## config.mk

```make
export PLATFORM = ihp-sg13g2
export DESIGN_NAME = cic3_conv_ctrl_flat
export DESIGN_NICKNAME = d
export VERILOG_FILES = /design/src/rtl/cic3_conv_ctrl_pkg.sv /design/src/rtl/cic3_conv_ctrl_if.sv /design/src/rtl/cic3_conv_ctrl_clkgen.sv /design/src/rtl/cic3_conv_ctrl.sv /design/src/flat_wrapper.sv
export SDC_FILE = /design/constraint.sdc
export NUM_CORES = 1
export LEC_CHECK = 0
export ABC_AREA = 1
export BUFFER_PORTS_ARGS = -buffer_cell sg13g2_buf_2
export CAP_MARGIN = 10
export CORE_ASPECT_RATIO = 0.75
export CORE_MARGIN = 20
export CORE_UTILIZATION = 50
export DETAILED_ROUTE_END_ITERATION = 7
export MAX_ROUTING_LAYER = Metal4
export PLACE_DENSITY = 0.8
export SETUP_SLACK_MARGIN = 0.5
export SLEW_MARGIN = 20
export SYNTH_ARGS = -nofsm -noshare
export SYNTH_HDL_FRONTEND = slang
export SYNTH_SLANG_ARGS = --single-unit
```

## constraint.sdc

```tcl
create_clock -name clk -period 1.4 [get_ports clk]
set_input_delay 0.07 -clock clk [delete_from_list [all_inputs] [get_ports clk]]
set_output_delay 0.07 -clock clk [all_outputs]
set_load 0.1 [all_outputs]
```

## src/rtl/cic3_conv_ctrl_pkg.sv

```systemverilog
`default_nettype none
// +----------------------------------------------------------------------+
// | cic3_pkg : shared types and constants for the CIC3 conversion ctrl   |
// | Rev 1.0                                                              |
// +----------------------------------------------------------------------+
package cic3_pkg;

    typedef enum logic [2:0] {
        IDLE   = 3'd0,
        FLUSH  = 3'd1,
        SETTLE = 3'd2,
        RUN    = 3'd3,
        DONE   = 3'd4
    } cic3_ctrl_state_t;

    localparam int CIC3_FLUSH_CYCLES   = 2;
    localparam int CIC3_SETTLE_SAMPLES = 3;

endpackage
`default_nettype wire

```

## src/rtl/cic3_conv_ctrl_if.sv

```systemverilog
`default_nettype none
// +----------------------------------------------------------------------+
// | cic3_conv_ctrl_if : valid/ready sample handshake toward readout      |
// | Rev 1.0                                                              |
// +----------------------------------------------------------------------+
interface cic3_conv_ctrl_if #(
    parameter int NUMBITS = 25
) ();
    logic [NUMBITS-1:0] sample_data;
    logic               sample_valid;
    logic               sample_ready;

    modport master (
        output sample_data,
        output sample_valid,
        input  sample_ready
    );

    modport slave (
        input  sample_data,
        input  sample_valid,
        output sample_ready
    );
endinterface
`default_nettype wire

```

## src/rtl/cic3_conv_ctrl_clkgen.sv

```systemverilog
`default_nettype none
// +----------------------------------------------------------------------+
// | cic3_decim_clkgen : falling-edge decimation counter, divided clock   |
// | and registered capture strobe.                        Rev 1.0        |
// +----------------------------------------------------------------------+
module cic3_decim_clkgen #(
    parameter int CLOCK_WIDTH = 8
) (
    input  wire logic clk,
    input  wire logic reset_n,
    input  wire logic cnt_en,
    output logic      divided_clk,
    output logic      strobe
);

    logic [CLOCK_WIDTH-1:0] r_cnt;
    logic                   r_dclk_d;
    logic                   r_strobe;

    always_ff @(negedge clk or negedge reset_n) begin
        if (!reset_n) begin
            r_cnt <= '0;
        end else if (cnt_en) begin
            r_cnt <= r_cnt + 1'b1;
        end else begin
            r_cnt <= '0;
        end
    end

    // Edge detected here, consumed one clk later so the filter output stages have settled.
    always_ff @(posedge clk or negedge reset_n) begin
        if (!reset_n) begin
            r_dclk_d <= 1'b0;
            r_strobe <= 1'b0;
        end else begin
            r_dclk_d <= r_cnt[CLOCK_WIDTH-1];
            r_strobe <= r_cnt[CLOCK_WIDTH-1] & ~r_dclk_d;
        end
    end

    assign divided_clk = r_cnt[CLOCK_WIDTH-1];
    assign strobe      = r_strobe;

endmodule
`default_nettype wire

```

## src/rtl/cic3_conv_ctrl.sv

```systemverilog
`default_nettype none
// +----------------------------------------------------------------------+
// | cic3_conv_ctrl : CIC3 conversion sequencer (flush, settle, capture)  |
// | Optional CIC3_CTRL_OVERRUN_CNT_EN adds overrun_cnt[7:0].  Rev 1.0    |
// +----------------------------------------------------------------------+
module cic3_conv_ctrl
    import cic3_pkg::*;
#(
    parameter int DECIMATION_FACTOR = 256,
    parameter int CLOCK_WIDTH       = $clog2(DECIMATION_FACTOR),
    parameter int NUMBITS           = 3*CLOCK_WIDTH+1,
    parameter int SETTLE_SAMPLES    = CIC3_SETTLE_SAMPLES,
    parameter int BURST_WIDTH       = 16
) (
    input  wire logic                   clk,
    input  wire logic                   reset_n,
    input  wire logic                   start,
    input  wire logic                   stop,
    input  wire logic                   continuous,
    input  wire logic [BURST_WIDTH-1:0] burst_len,
    input  wire logic [NUMBITS-1:0]     filt_data,
    output logic                        divided_clk,
    output logic                        filt_reset_n,
    output logic                        busy,
    output logic                        done,
    output logic                        overrun,
`ifdef CIC3_CTRL_OVERRUN_CNT_EN
    output logic [7:0]                  overrun_cnt,
`endif
    cic3_conv_ctrl_if.master            smp
);

    localparam int c_FLUSH_W  = (CIC3_FLUSH_CYCLES > 1) ? $clog2(CIC3_FLUSH_CYCLES) : 1;
    localparam int c_SETTLE_W = (SETTLE_SAMPLES > 1) ? $clog2(SETTLE_SAMPLES) : 1;

    cic3_ctrl_state_t        r_state;
    logic [c_FLUSH_W-1:0]    r_flush_cnt;
    logic [c_SETTLE_W-1:0]   r_settle_cnt;
    logic [BURST_WIDTH-1:0]  r_burst_cnt;
    logic [BURST_WIDTH-1:0]  r_burst_last;
    logic                    r_continuous;
    logic                    r_busy;
    logic                    r_done;
    logic                    r_filt_reset_n;
    logic [NUMBITS-1:0]      r_sample_data;
    logic                    r_sample_valid;
    logic                    r_overrun;
`ifdef CIC3_CTRL_OVERRUN_CNT_EN
    logic [7:0]              r_overrun_cnt;
`endif

    logic                    w_cnt_en;
    logic                    w_strobe;
    logic                    w_capture;
    logic [BURST_WIDTH-1:0]  w_len_eff;

    assign w_cnt_en  = (r_state != IDLE) && (r_state != FLUSH);
    assign w_capture = (r_state == RUN) && w_strobe && !stop;
    assign w_len_eff = (burst_len == '0) ? BURST_WIDTH'(1) : burst_len;

    cic3_decim_clkgen #(
        .CLOCK_WIDTH (CLOCK_WIDTH)
    ) u_clkgen (
        .clk         (clk),
        .reset_n     (reset_n),
        .cnt_en      (w_cnt_en),
        .divided_clk (divided_clk),
        .strobe      (w_strobe)
    );

    always_ff @(posedge clk or negedge reset_n) begin
        if (!reset_n) begin
            r_state        <= IDLE;
            r_flush_cnt    <= '0;
            r_settle_cnt   <= '0;
            r_burst_cnt    <= '0;
            r_burst_last   <= '0;
            r_continuous   <= 1'b0;
            r_busy         <= 1'b0;
            r_done         <= 1'b0;
            r_filt_reset_n <= 1'b1;
            r_sample_data  <= '0;
            r_sample_valid <= 1'b0;
            r_overrun      <= 1'b0;
`ifdef CIC3_CTRL_OVERRUN_CNT_EN
            r_overrun_cnt  <= '0;
`endif
        end else begin
            r_busy         <= (r_state != IDLE);
            r_done         <= (r_state == DONE);
            r_filt_reset_n <= (r_state != FLUSH);

            // A capture into a word nobody has taken yet is lost, not queued.
            if (w_capture) begin
                if (!r_sample_valid || smp.sample_ready) begin
                    r_sample_data  <= filt_data;
                    r_sample_valid <= 1'b1;
                end else begin
                    r_overrun <= 1'b1;
`ifdef CIC3_CTRL_OVERRUN_CNT_EN
                    if (r_overrun_cnt != 8'hFF) begin
                        r_overrun_cnt <= r_overrun_cnt + 8'd1;
                    end
`endif
                end
            end else if (smp.sample_ready) begin
                r_sample_valid <= 1'b0;
            end

            case (r_state)
                IDLE: begin
                    if (start) begin
                        r_continuous <= continuous;
                        r_burst_last <= w_len_eff - BURST_WIDTH'(1);
                        r_burst_cnt  <= '0;
                        r_flush_cnt  <= '0;
                        r_settle_cnt <= '0;
                        r_overrun    <= 1'b0;
`ifdef CIC3_CTRL_OVERRUN_CNT_EN
                        r_overrun_cnt <= '0;
`endif
                        r_state      <= FLUSH;
                    end
                end
                FLUSH: begin
                    if (stop) begin
                        r_state <= DONE;
                    end else if (r_flush_cnt == c_FLUSH_W'(CIC3_FLUSH_CYCLES-1)) begin
                        r_state <= SETTLE;
                    end else begin
                        r_flush_cnt <= r_flush_cnt + 1'b1;
                    end
                end
                SETTLE: begin
                    if (stop) begin
                        r_state <= DONE;
                    end else if (w_strobe) begin
                        if (r_settle_cnt == c_SETTLE_W'(SETTLE_SAMPLES-1)) begin
                            r_state <= RUN;
                        end else begin
                            r_settle_cnt <= r_settle_cnt + 1'b1;
                        end
                    end
                end
                RUN: begin
                    if (stop) begin
                        r_state <= DONE;
                    end else if (w_strobe && !r_continuous) begin
                        r_burst_cnt <= r_burst_cnt + 1'b1;
                        if (r_burst_cnt == r_burst_last) begin
                            r_state <= DONE;
                        end
                    end
                end
                DONE: begin
                    r_state <= IDLE;
                end
                default: begin
                    r_state <= IDLE;
                end
            endcase
        end
    end

    assign filt_reset_n     = r_filt_reset_n;
    assign busy             = r_busy;
    assign done             = r_done;
    assign overrun          = r_overrun;
    assign smp.sample_data  = r_sample_data;
    assign smp.sample_valid = r_sample_valid;
`ifdef CIC3_CTRL_OVERRUN_CNT_EN
    assign overrun_cnt      = r_overrun_cnt;
`endif

endmodule
`default_nettype wire

```

## src/flat_wrapper.sv

```systemverilog
// flat-port wrapper written by rule: the top's interface ports become plain ports
module cic3_conv_ctrl_flat import cic3_pkg::*;
#(
    parameter int DECIMATION_FACTOR = 256,
    parameter int CLOCK_WIDTH       = $clog2(DECIMATION_FACTOR),
    parameter int NUMBITS           = 3*CLOCK_WIDTH+1,
    parameter int SETTLE_SAMPLES    = CIC3_SETTLE_SAMPLES,
    parameter int BURST_WIDTH       = 16
)
  (clk, reset_n, start, stop, continuous, burst_len, filt_data, divided_clk, filt_reset_n, busy, done, overrun, smp_sample_data, smp_sample_valid, smp_sample_ready);
  cic3_conv_ctrl_if #(.NUMBITS(NUMBITS)) smp_i ();
  input  wire logic clk;
  input  wire logic reset_n;
  input  wire logic start;
  input  wire logic stop;
  input  wire logic continuous;
  input  wire logic [BURST_WIDTH-1:0] burst_len;
  input  wire logic [NUMBITS-1:0] filt_data;
  output logic divided_clk;
  output logic filt_reset_n;
  output logic busy;
  output logic done;
  output logic overrun;
  output wire logic [$bits(smp_i.sample_data)-1:0] smp_sample_data;
  output wire logic [$bits(smp_i.sample_valid)-1:0] smp_sample_valid;
  input wire logic [$bits(smp_i.sample_ready)-1:0] smp_sample_ready;
  assign smp_sample_data = smp_i.sample_data;
  assign smp_sample_valid = smp_i.sample_valid;
  assign smp_i.sample_ready = smp_sample_ready;
  cic3_conv_ctrl #(.DECIMATION_FACTOR(DECIMATION_FACTOR), .CLOCK_WIDTH(CLOCK_WIDTH), .NUMBITS(NUMBITS), .SETTLE_SAMPLES(SETTLE_SAMPLES), .BURST_WIDTH(BURST_WIDTH)) u_core (.clk(clk), .reset_n(reset_n), .start(start), .stop(stop), .continuous(continuous), .burst_len(burst_len), .filt_data(filt_data), .divided_clk(divided_clk), .filt_reset_n(filt_reset_n), .busy(busy), .done(done), .overrun(overrun), .smp(smp_i));
endmodule
```

### Word level (Yosys, flattened, before mapping)

Index checks and enable logic that the tools add are counted.

| storage, ports and cells | value |
|---|---|
| flip-flop bits (word level) | 79 |
| input port bits | 47 |
| word-level logic and storage cells | 96 |

| operators by class | value |
|---|---|
| add/sub/neg operators | 5 |
| equal/unequal tests | 20 |
| mux-type cells | 32 |
| bitwise logic cells | 2 |
| reduce and logical (&&, ||, !) cells | 22 |

Operator list:

| cell | count |
|---|---|
| $mux 16 | 4 |
| $pmux 16 s2 | 1 |
| $mux 3 | 9 |
| $add 16x1->16 const B | 1 |
| $eq 16x16->1 | 1 |
| $logic_not 16->1 | 1 |
| $ne 2x2->1 const B | 8 |
| $sub 16x1->16 const B | 1 |
| $pmux 3 s4 | 1 |
| $mux 1 | 10 |
| $ne 3x3->1 const B | 3 |
| $add 8x1->8 const B | 1 |
| $mux 2 | 4 |
| $mux 8 | 1 |
| $reduce_bool 2->1 | 4 |
| $eq 3x2->1 const B | 2 |
| $ne 3x2->1 const B | 2 |
| $reduce_and 2->1 | 3 |
| $reduce_and 6->1 | 1 |
| $reduce_and 5->1 | 1 |
| $logic_and 1x1->1 | 4 |
| $pmux 2 s2 | 1 |
| $reduce_and 4->1 | 1 |
| $eq 3x1->1 const B | 1 |
| other kinds (13) | 15 |

### Logic depth before layout (Yosys ltp)

Gate-level depths: netlist of the first run.

| depth | value |
|---|---|
| word-level depth | 6 |
| gate-level depth with buffers | 13 |
| depth with buffers taken out | 13 |

### Modules after synthesis

Synthesis of the first run repeated with hierarchy kept, for this count alone.

| second synthesis, totals | value |
|---|---|
| cells, all modules | 389 |
| area, all modules | 6903.6 um^2 |

Modules (own cells, without submodules):

| module | times used | cells an instance | area each (um^2) | sequential area each (um^2) |
|---|---|---|---|---|
| cic3_conv_ctrl | 1 | 347 | 6161.5 | 3380.2 |
| cic3_decim_clkgen | 1 | 42 | 742.1 | 489.9 |

==> impl_metrics.ini, run 1 <==
[status]
run_status = finished, violations left
violations = max-fanout violations, negative setup slack

[timing]
finalCriticalPeriod_ns = 1.63
fmax_mhz = 613
hold_viol = 0
timing.slew.headroom = 0.906
rsz0062_at_grt = yes
finalCritPeriodShare = 1.16
worstMarginPinSlew_ns = 0.237
fanout_violations = 1
drv_slew = 0
finalWorstSetupSlack_ns = -0.231
skew_ns = 0.0160
setup_viol = 44

[worst_hold_path]
worstHoldPathType = in2reg
hold_start = burst_len[7]
hold_end = u_core.r_burst_last[8]
holdPathStages = 3

[synthesis]
synthTopCellsByCount = dfrbpq_1, inv_1, nor2_1, nand2_1, mux2_1
synth_area_mm2 = 0.00668
synth-seq-area-share = 0.579
synth_area_leaders = dfrbpq_1, mux2_1, nor2_1, nand2_1, inv_1
synth.avg_cell_area_um2 = 17.2
synth_top_area_frac = 0.579
synth-main-ff-cell = dfrbpq_1
netlist_instances = 388
synth_top_area_cell = dfrbpq_1
yosys_warnings = 1
syn-num-nets = 435
yosysMostFrequentCell = dfrbpq_1
synth.distinct_cells = 26
ys_ff_latch = 79

[critical_path]
cp-start-kind = flop
cp.arrival_ns = 1.85
end_kind = flop
reg2reg_to = u_core.r_burst_cnt[15]
cp_data_required_time_ns = 1.61
r2r_slack_ns = -0.23
rr_startpoint = u_core.r_burst_cnt[3]
worstPathMaxFanout = 4
critPathKind = reg2reg
r2r_cells = 11

[floorplanning]
start_util = 0.532
dieWidth_um = 173
dieHeight_um = 140
dieArea_mm2 = 0.0243
core_region_area_mm2 = 0.0126
nWellTaps = 0
pin_count = 78
row_count = 25

[clock_network]
tritoncts = done
h-tree-depth = 4
cts.clk_slew.worst_paths_ns = 0.04
insertion_delay_ns = 0.34
root_buffer = buf_4
cts_buffers = 17
clkSinkCount = 79
max-clock-path-buffers = 2

[placement]
place_ws_ns = -0.0315
place_hpwl_um = 10100
gp_congestion = 0.733
numPortBuffers = 77
placed_area_mm2 = 0.00773

[final_layout]
layout-drive-gt1-share = 0.397
area_delta_synth_final_pct = 60.0
nets = 679
finish.instance_area_mm2 = 0.0107
nFillCells = 369
multi_input_area_mm2 = 0.00284
regArea_mm2 = 0.00389
diodes = 0

[global_routing]
grt_max_degree = 17
grt_pass1_vias = 3798
antenna_found_initial = 0
grt_use_total = 0.136
grt_overflow_total = 0
grt_pass1_wl_um = 26800

[route]
post-route-drc-count = 0
routedWlPerCell_um = 30.2
antenna_left = 0
routed_via_density = 6.13
finalWirelength_um = 19500
vias = 3952
drt_iter0_markers = 386
first_pass_iters = 4

[run]
cap_violations = 0

[pwr]
leakagePower_nw = 242
powerDensity_mw_per_mm2 = 752
p_total_w = 0.00803
vdd_ir_drop_max_uv = 9990
what timing repair did:
item / in CTS / in global routing
hold buffers: 42 / 0
setup buffers: 48 / 18
gates resized for setup: 127 / 59
setup endpoints to repair: 77 / 85
gates cloned: 0 / 0
pin swaps: 28 / 30
endpoints found under the hold margin: 42 / 0
critical path: stages, from the launching register on:
cell and delay [ns]:
dfrbpq_2 0.20, inv_1 0.06, nor3_2 0.13, nand3_1 0.16, nor2_2 0.10, nand3_1 0.15
nor3_2 0.14, nand3_1 0.14, nor3_2 0.18, nand2_2 0.11, nand2_2 0.04, nor2b_2 0.09
per-stage QoR:
stage,setup TNS [ns],instances,utilization,hold slack [ns]
2_1_floorplan,-0.169,388,-,0.164
3_3_place_gp,0,498,0.615,0.236
3_5_place_dp,-0.0367,498,0.615,0.237
4_1_cts,-0.0508,627,0.808,0.000129
5_1_grt,-6.44,645,0.850,-0.00677
6_report,-3.37,645,0.850,0.00521
cell families (layout without fill, tap and decap cells):
group,Yosys count,after routing,share of synthesized area
xor+xnor,13,13,0.0283
mux,26,26,0.0706
compound gates,49,49,0.0730
flops,79,79,0.579
simple gates,159,159,0.195
buf+inv,62,319,0.0538
layout by cell type (no fill, tap or decap), drive strengths merged:
cell,instances
nand2,54
dlygate4sd3,42
nor2,56
a21oi,20
dfrbpq,79
a22oi,7
mux2,26
a221oi,3
xor2,5
o21ai,15
a21o,4
inv,62
nand4,3
nand3b,3
nand3,13
and3,1
xnor2,8
nor4,1
nor2b,2
nor3,22
buf,215
nand2b,4
state kept, by name, summed over array words and instances (netlist names):
| register | cells |
|---|---|
| u_core.busy | 1 |
| u_core.done | 1 |
| u_core.filt_reset_n | 1 |
| u_core.overrun | 1 |
| u_core.r_burst_cnt | 16 |
| u_core.r_burst_last | 16 |
| u_core.r_continuous | 1 |
| u_core.r_flush_cnt | 1 |
| u_core.r_settle_cnt | 2 |
| u_core.r_state | 3 |
| u_core.smp.sample_data | 25 |
| u_core.smp.sample_valid | 1 |
| u_core.u_clkgen.r_cnt | 8 |
| u_core.u_clkgen.r_dclk_d | 1 |
| u_core.u_clkgen.strobe | 1 |
worst max path at each step:
stage                                   from  slack [ns]  cells past startpoint                endpoint
finish                 u_core.r_burst_cnt[3]       -0.23                     11  u_core.r_burst_cnt[15]
floorplan                  u_core.r_state[1]       -0.11                     13  u_core.r_burst_cnt[15]
global placement           u_core.r_state[1]        0.08                     12  u_core.r_burst_cnt[15]
detailed placement     u_core.r_burst_cnt[1]       -0.03                     11  u_core.r_burst_cnt[15]
CTS                 u_core.u_clkgen.r_cnt[7]       -0.03                      1             divided_clk
global route           u_core.r_burst_cnt[0]       -0.34                     11  u_core.r_burst_cnt[15]
metal layers:
layer,wire (µm),GRT usage,share of wire,vias to the layer above
Metal2,9490,0.250,0.49,1883
Metal1,-,-,-,1838
Metal3,8150,0.149,0.42,231
Metal5,0,-,0,-
Metal4,1820,0.00549,0.093,0
final cells by class:
type	count	share of cell area
sequential	79	0.364
timing repair buffer	226	0.284
multi-input combinational	247	0.266
clock buffer	31	0.0462
inverter	53	0.0355
clock inverter	9	0.00458
where the power goes:
part | switching [W] | internal, W | total, W
clock | 0.000705 | 0.000994 | 0.00170
sequential | 0.000193 | 0.00360 | 0.00379
combinational | 0.00119 | 0.00135 | 0.00254
total | 0.00209 | 0.00595 | 0.00803
(Power assumes the default switching activity.)
==> run 2, diff against run 1 <==
--- a/config.mk
+++ b/config.mk
@@ -12,6 +12,7 @@
 export CORE_MARGIN = 20
 export CORE_UTILIZATION = 50
 export DETAILED_ROUTE_END_ITERATION = 7
+export GPL_TIMING_DRIVEN = 0
 export MAX_ROUTING_LAYER = Metal4
 export PLACE_DENSITY = 0.8
 export SETUP_SLACK_MARGIN = 0.5
==> run 2 against run 1 <==
Against the previous run: the run still ends with max-fanout violations, negative setup slack unresolved; register-to-register slack got worse by 0.17 ns; global-route usage fell by 1.7 points; setup slack got worse by 0.17 ns; critical path type unchanged; critical endpoint is now u_core.u_clkgen.r_cnt[0]; largest cell class unchanged; highest routed layer unchanged.
==> impl_metrics.ini, run 2 (same netlist as run 1, synthesis figures left out) <==
[run]
cap_violations = 0

[floorplanning]
row_count = 25
dieArea_mm2 = 0.0243
core_region_area_mm2 = 0.0126
dieWidth_um = 173
nWellTaps = 0
pin_count = 78
start_util = 0.532
dieHeight_um = 140

[status]
violations = max-fanout violations, negative setup slack
run_status = finished, violations left

[critical_path]
cp.arrival_ns = 1.31
end_kind = flop
worstPathMaxFanout = 3
cp-start-kind = flop
cp_data_required_time_ns = 0.91
critPathKind = reg2reg

[global_routing]
grt_pass1_wl_um = 23900
antenna_found_initial = 0
grt_use_total = 0.120
grt_max_degree = 17
grt_overflow_total = 0
grt_pass1_vias = 3615

[clock_network]
root_buffer = buf_4
cts_buffers = 17
max-clock-path-buffers = 2
h-tree-depth = 4
cts.clk_slew.worst_paths_ns = 0.03
clkSinkCount = 79
tritoncts = done
insertion_delay_ns = 0.34

[route]
post-route-drc-count = 0
routed_via_density = 5.84
finalWirelength_um = 17100
vias = 3597
antenna_left = 0
drt_iter0_markers = 242
routedWlPerCell_um = 27.7
first_pass_iters = 4

[timing]
fanout_violations = 1
hold_viol = 0
worstMarginPinSlew_ns = 0.236
rsz0062_at_grt = yes
setup_viol = 15
setup_tns_ns = -2.66
drv_slew = 0
timing.slew.headroom = 0.906
finalWorstSetupSlack_ns = -0.397
skew_ns = 0.0185

[pwr]
p_comb_frac = 0.276
powerDensity_mw_per_mm2 = 749
leakagePower_nw = 262
pwr-share-clk = 0.219
vdd_ir_drop_max_uv = 16000
internal_power_w = 0.00562
power_switching_w = 0.00187
swShare = 0.250
seq_power_share = 0.505

[final_layout]
final_common_cell = buf_2
final_cell_mix = buf_2, dfrbpq_1, buf_1
diodes = 0
stdcell_count = 616
layout-drive-gt1-share = 0.351
area_delta_synth_final_pct = 49.8
nets = 653
largest_reg_flops = 25
nFillCells = 447

[placement]
gp_congestion = 0.728
place_hpwl_um = 10300
place_inst = 485
numPortBuffers = 77

[worst_hold_path]
worstHoldPathType = in2async
## run 2: cell types whose count changed in the layout (fill, tap and decap cells not counted), sizes merged
cell	previous run	this run
buf	215	188
dlygate4sd3	42	40
## run 2: final cells by class
cell class	instances	area, µm²	area share
Timing Repair Buffer	192	2350	0.235
Sequential cell	79	3880	0.388
Inverter	53	339	0.0339
Clock buffer	28	472	0.0472
Multi-Input combinational cell	247	2710	0.270
Clock inverter	9	49.0	0.00490
Buffer	8	201	0.0201
## run 2: worst paths after layout
check                                           endpoint                      from  cells after the start  slack, ns
worst max-delay path            u_core.u_clkgen.r_cnt[0]         u_core.r_state[2]                     11      -0.40
worst min-delay path              u_core.u_clkgen.strobe                   reset_n                      2       0.01
worst max register to register  u_core.u_clkgen.r_cnt[0]         u_core.r_state[2]                     11      -0.40
worst min register to register    u_core.u_clkgen.strobe  u_core.u_clkgen.r_dclk_d                      1       0.25
max in group asynchronous       u_core.u_clkgen.r_cnt[2]                   reset_n                      4       0.51
min in group clk                  u_core.r_burst_last[7]              burst_len[7]                      3       0.01
## run 2: routing by layer
layer,GRT usage,part of all wire,vias up,wire length (µm)
Metal4,0.000568,0.034,0,579
Metal5,-,0,-,0
Metal1,-,-,1782,-
Metal2,0.203,0.52,1719,8810
Metal3,0.146,0.45,96,7690
## run 2: stage by stage
stage                     cell area (µm²)  setup WS [ns]  total power (W)  hold slack (ns)   util
after global placement               7500         -0.537          0.00483            0.226  0.597
final                               10000         -0.397          0.00749           0.0109  0.796
after CTS                            9370         -0.258          0.00686          0.00469  0.746
after floorplan                      6810         -0.113          0.00454            0.164      -
after detailed placement             7650         -0.541          0.00491            0.233  0.609
after global routing                10000         -0.461          0.00774          0.00322  0.796
## run 2: power by group through the flow
stage,Sequential (W),Clock (W),Combinational (W)
final,0.00378,0.00164,0.00206
after detailed placement,0.00379,0.0000274,0.00109
after global placement,0.00379,0.0000274,0.00101
after floorplan,0.00382,0.0000274,0.000696
after CTS,0.00376,0.00162,0.00148
after global routing,0.00380,0.00175,0.00219
## run 2: worst max-delay path, cell delays in order, from the launching register on
cell	delay, ns
dfrbpq_2	0.20
nor2_2	0.09
buf_1	0.08
buf_1	0.06
buf_1	0.07
buf_1	0.07
buf_1	0.07
buf_1	0.06
buf_1	0.08
buf_2	0.09
buf_2	0.07
nor2_2	0.03
## run 2: timing repair
item / in CTS / in global routing
pin swaps: 12 / 18
setup buffers: 28 / 27
setup endpoints to repair: 84 / 78
endpoints found under the hold margin: 42 / 0
resized for setup: 54 / 74
hold buffers: 40 / 0
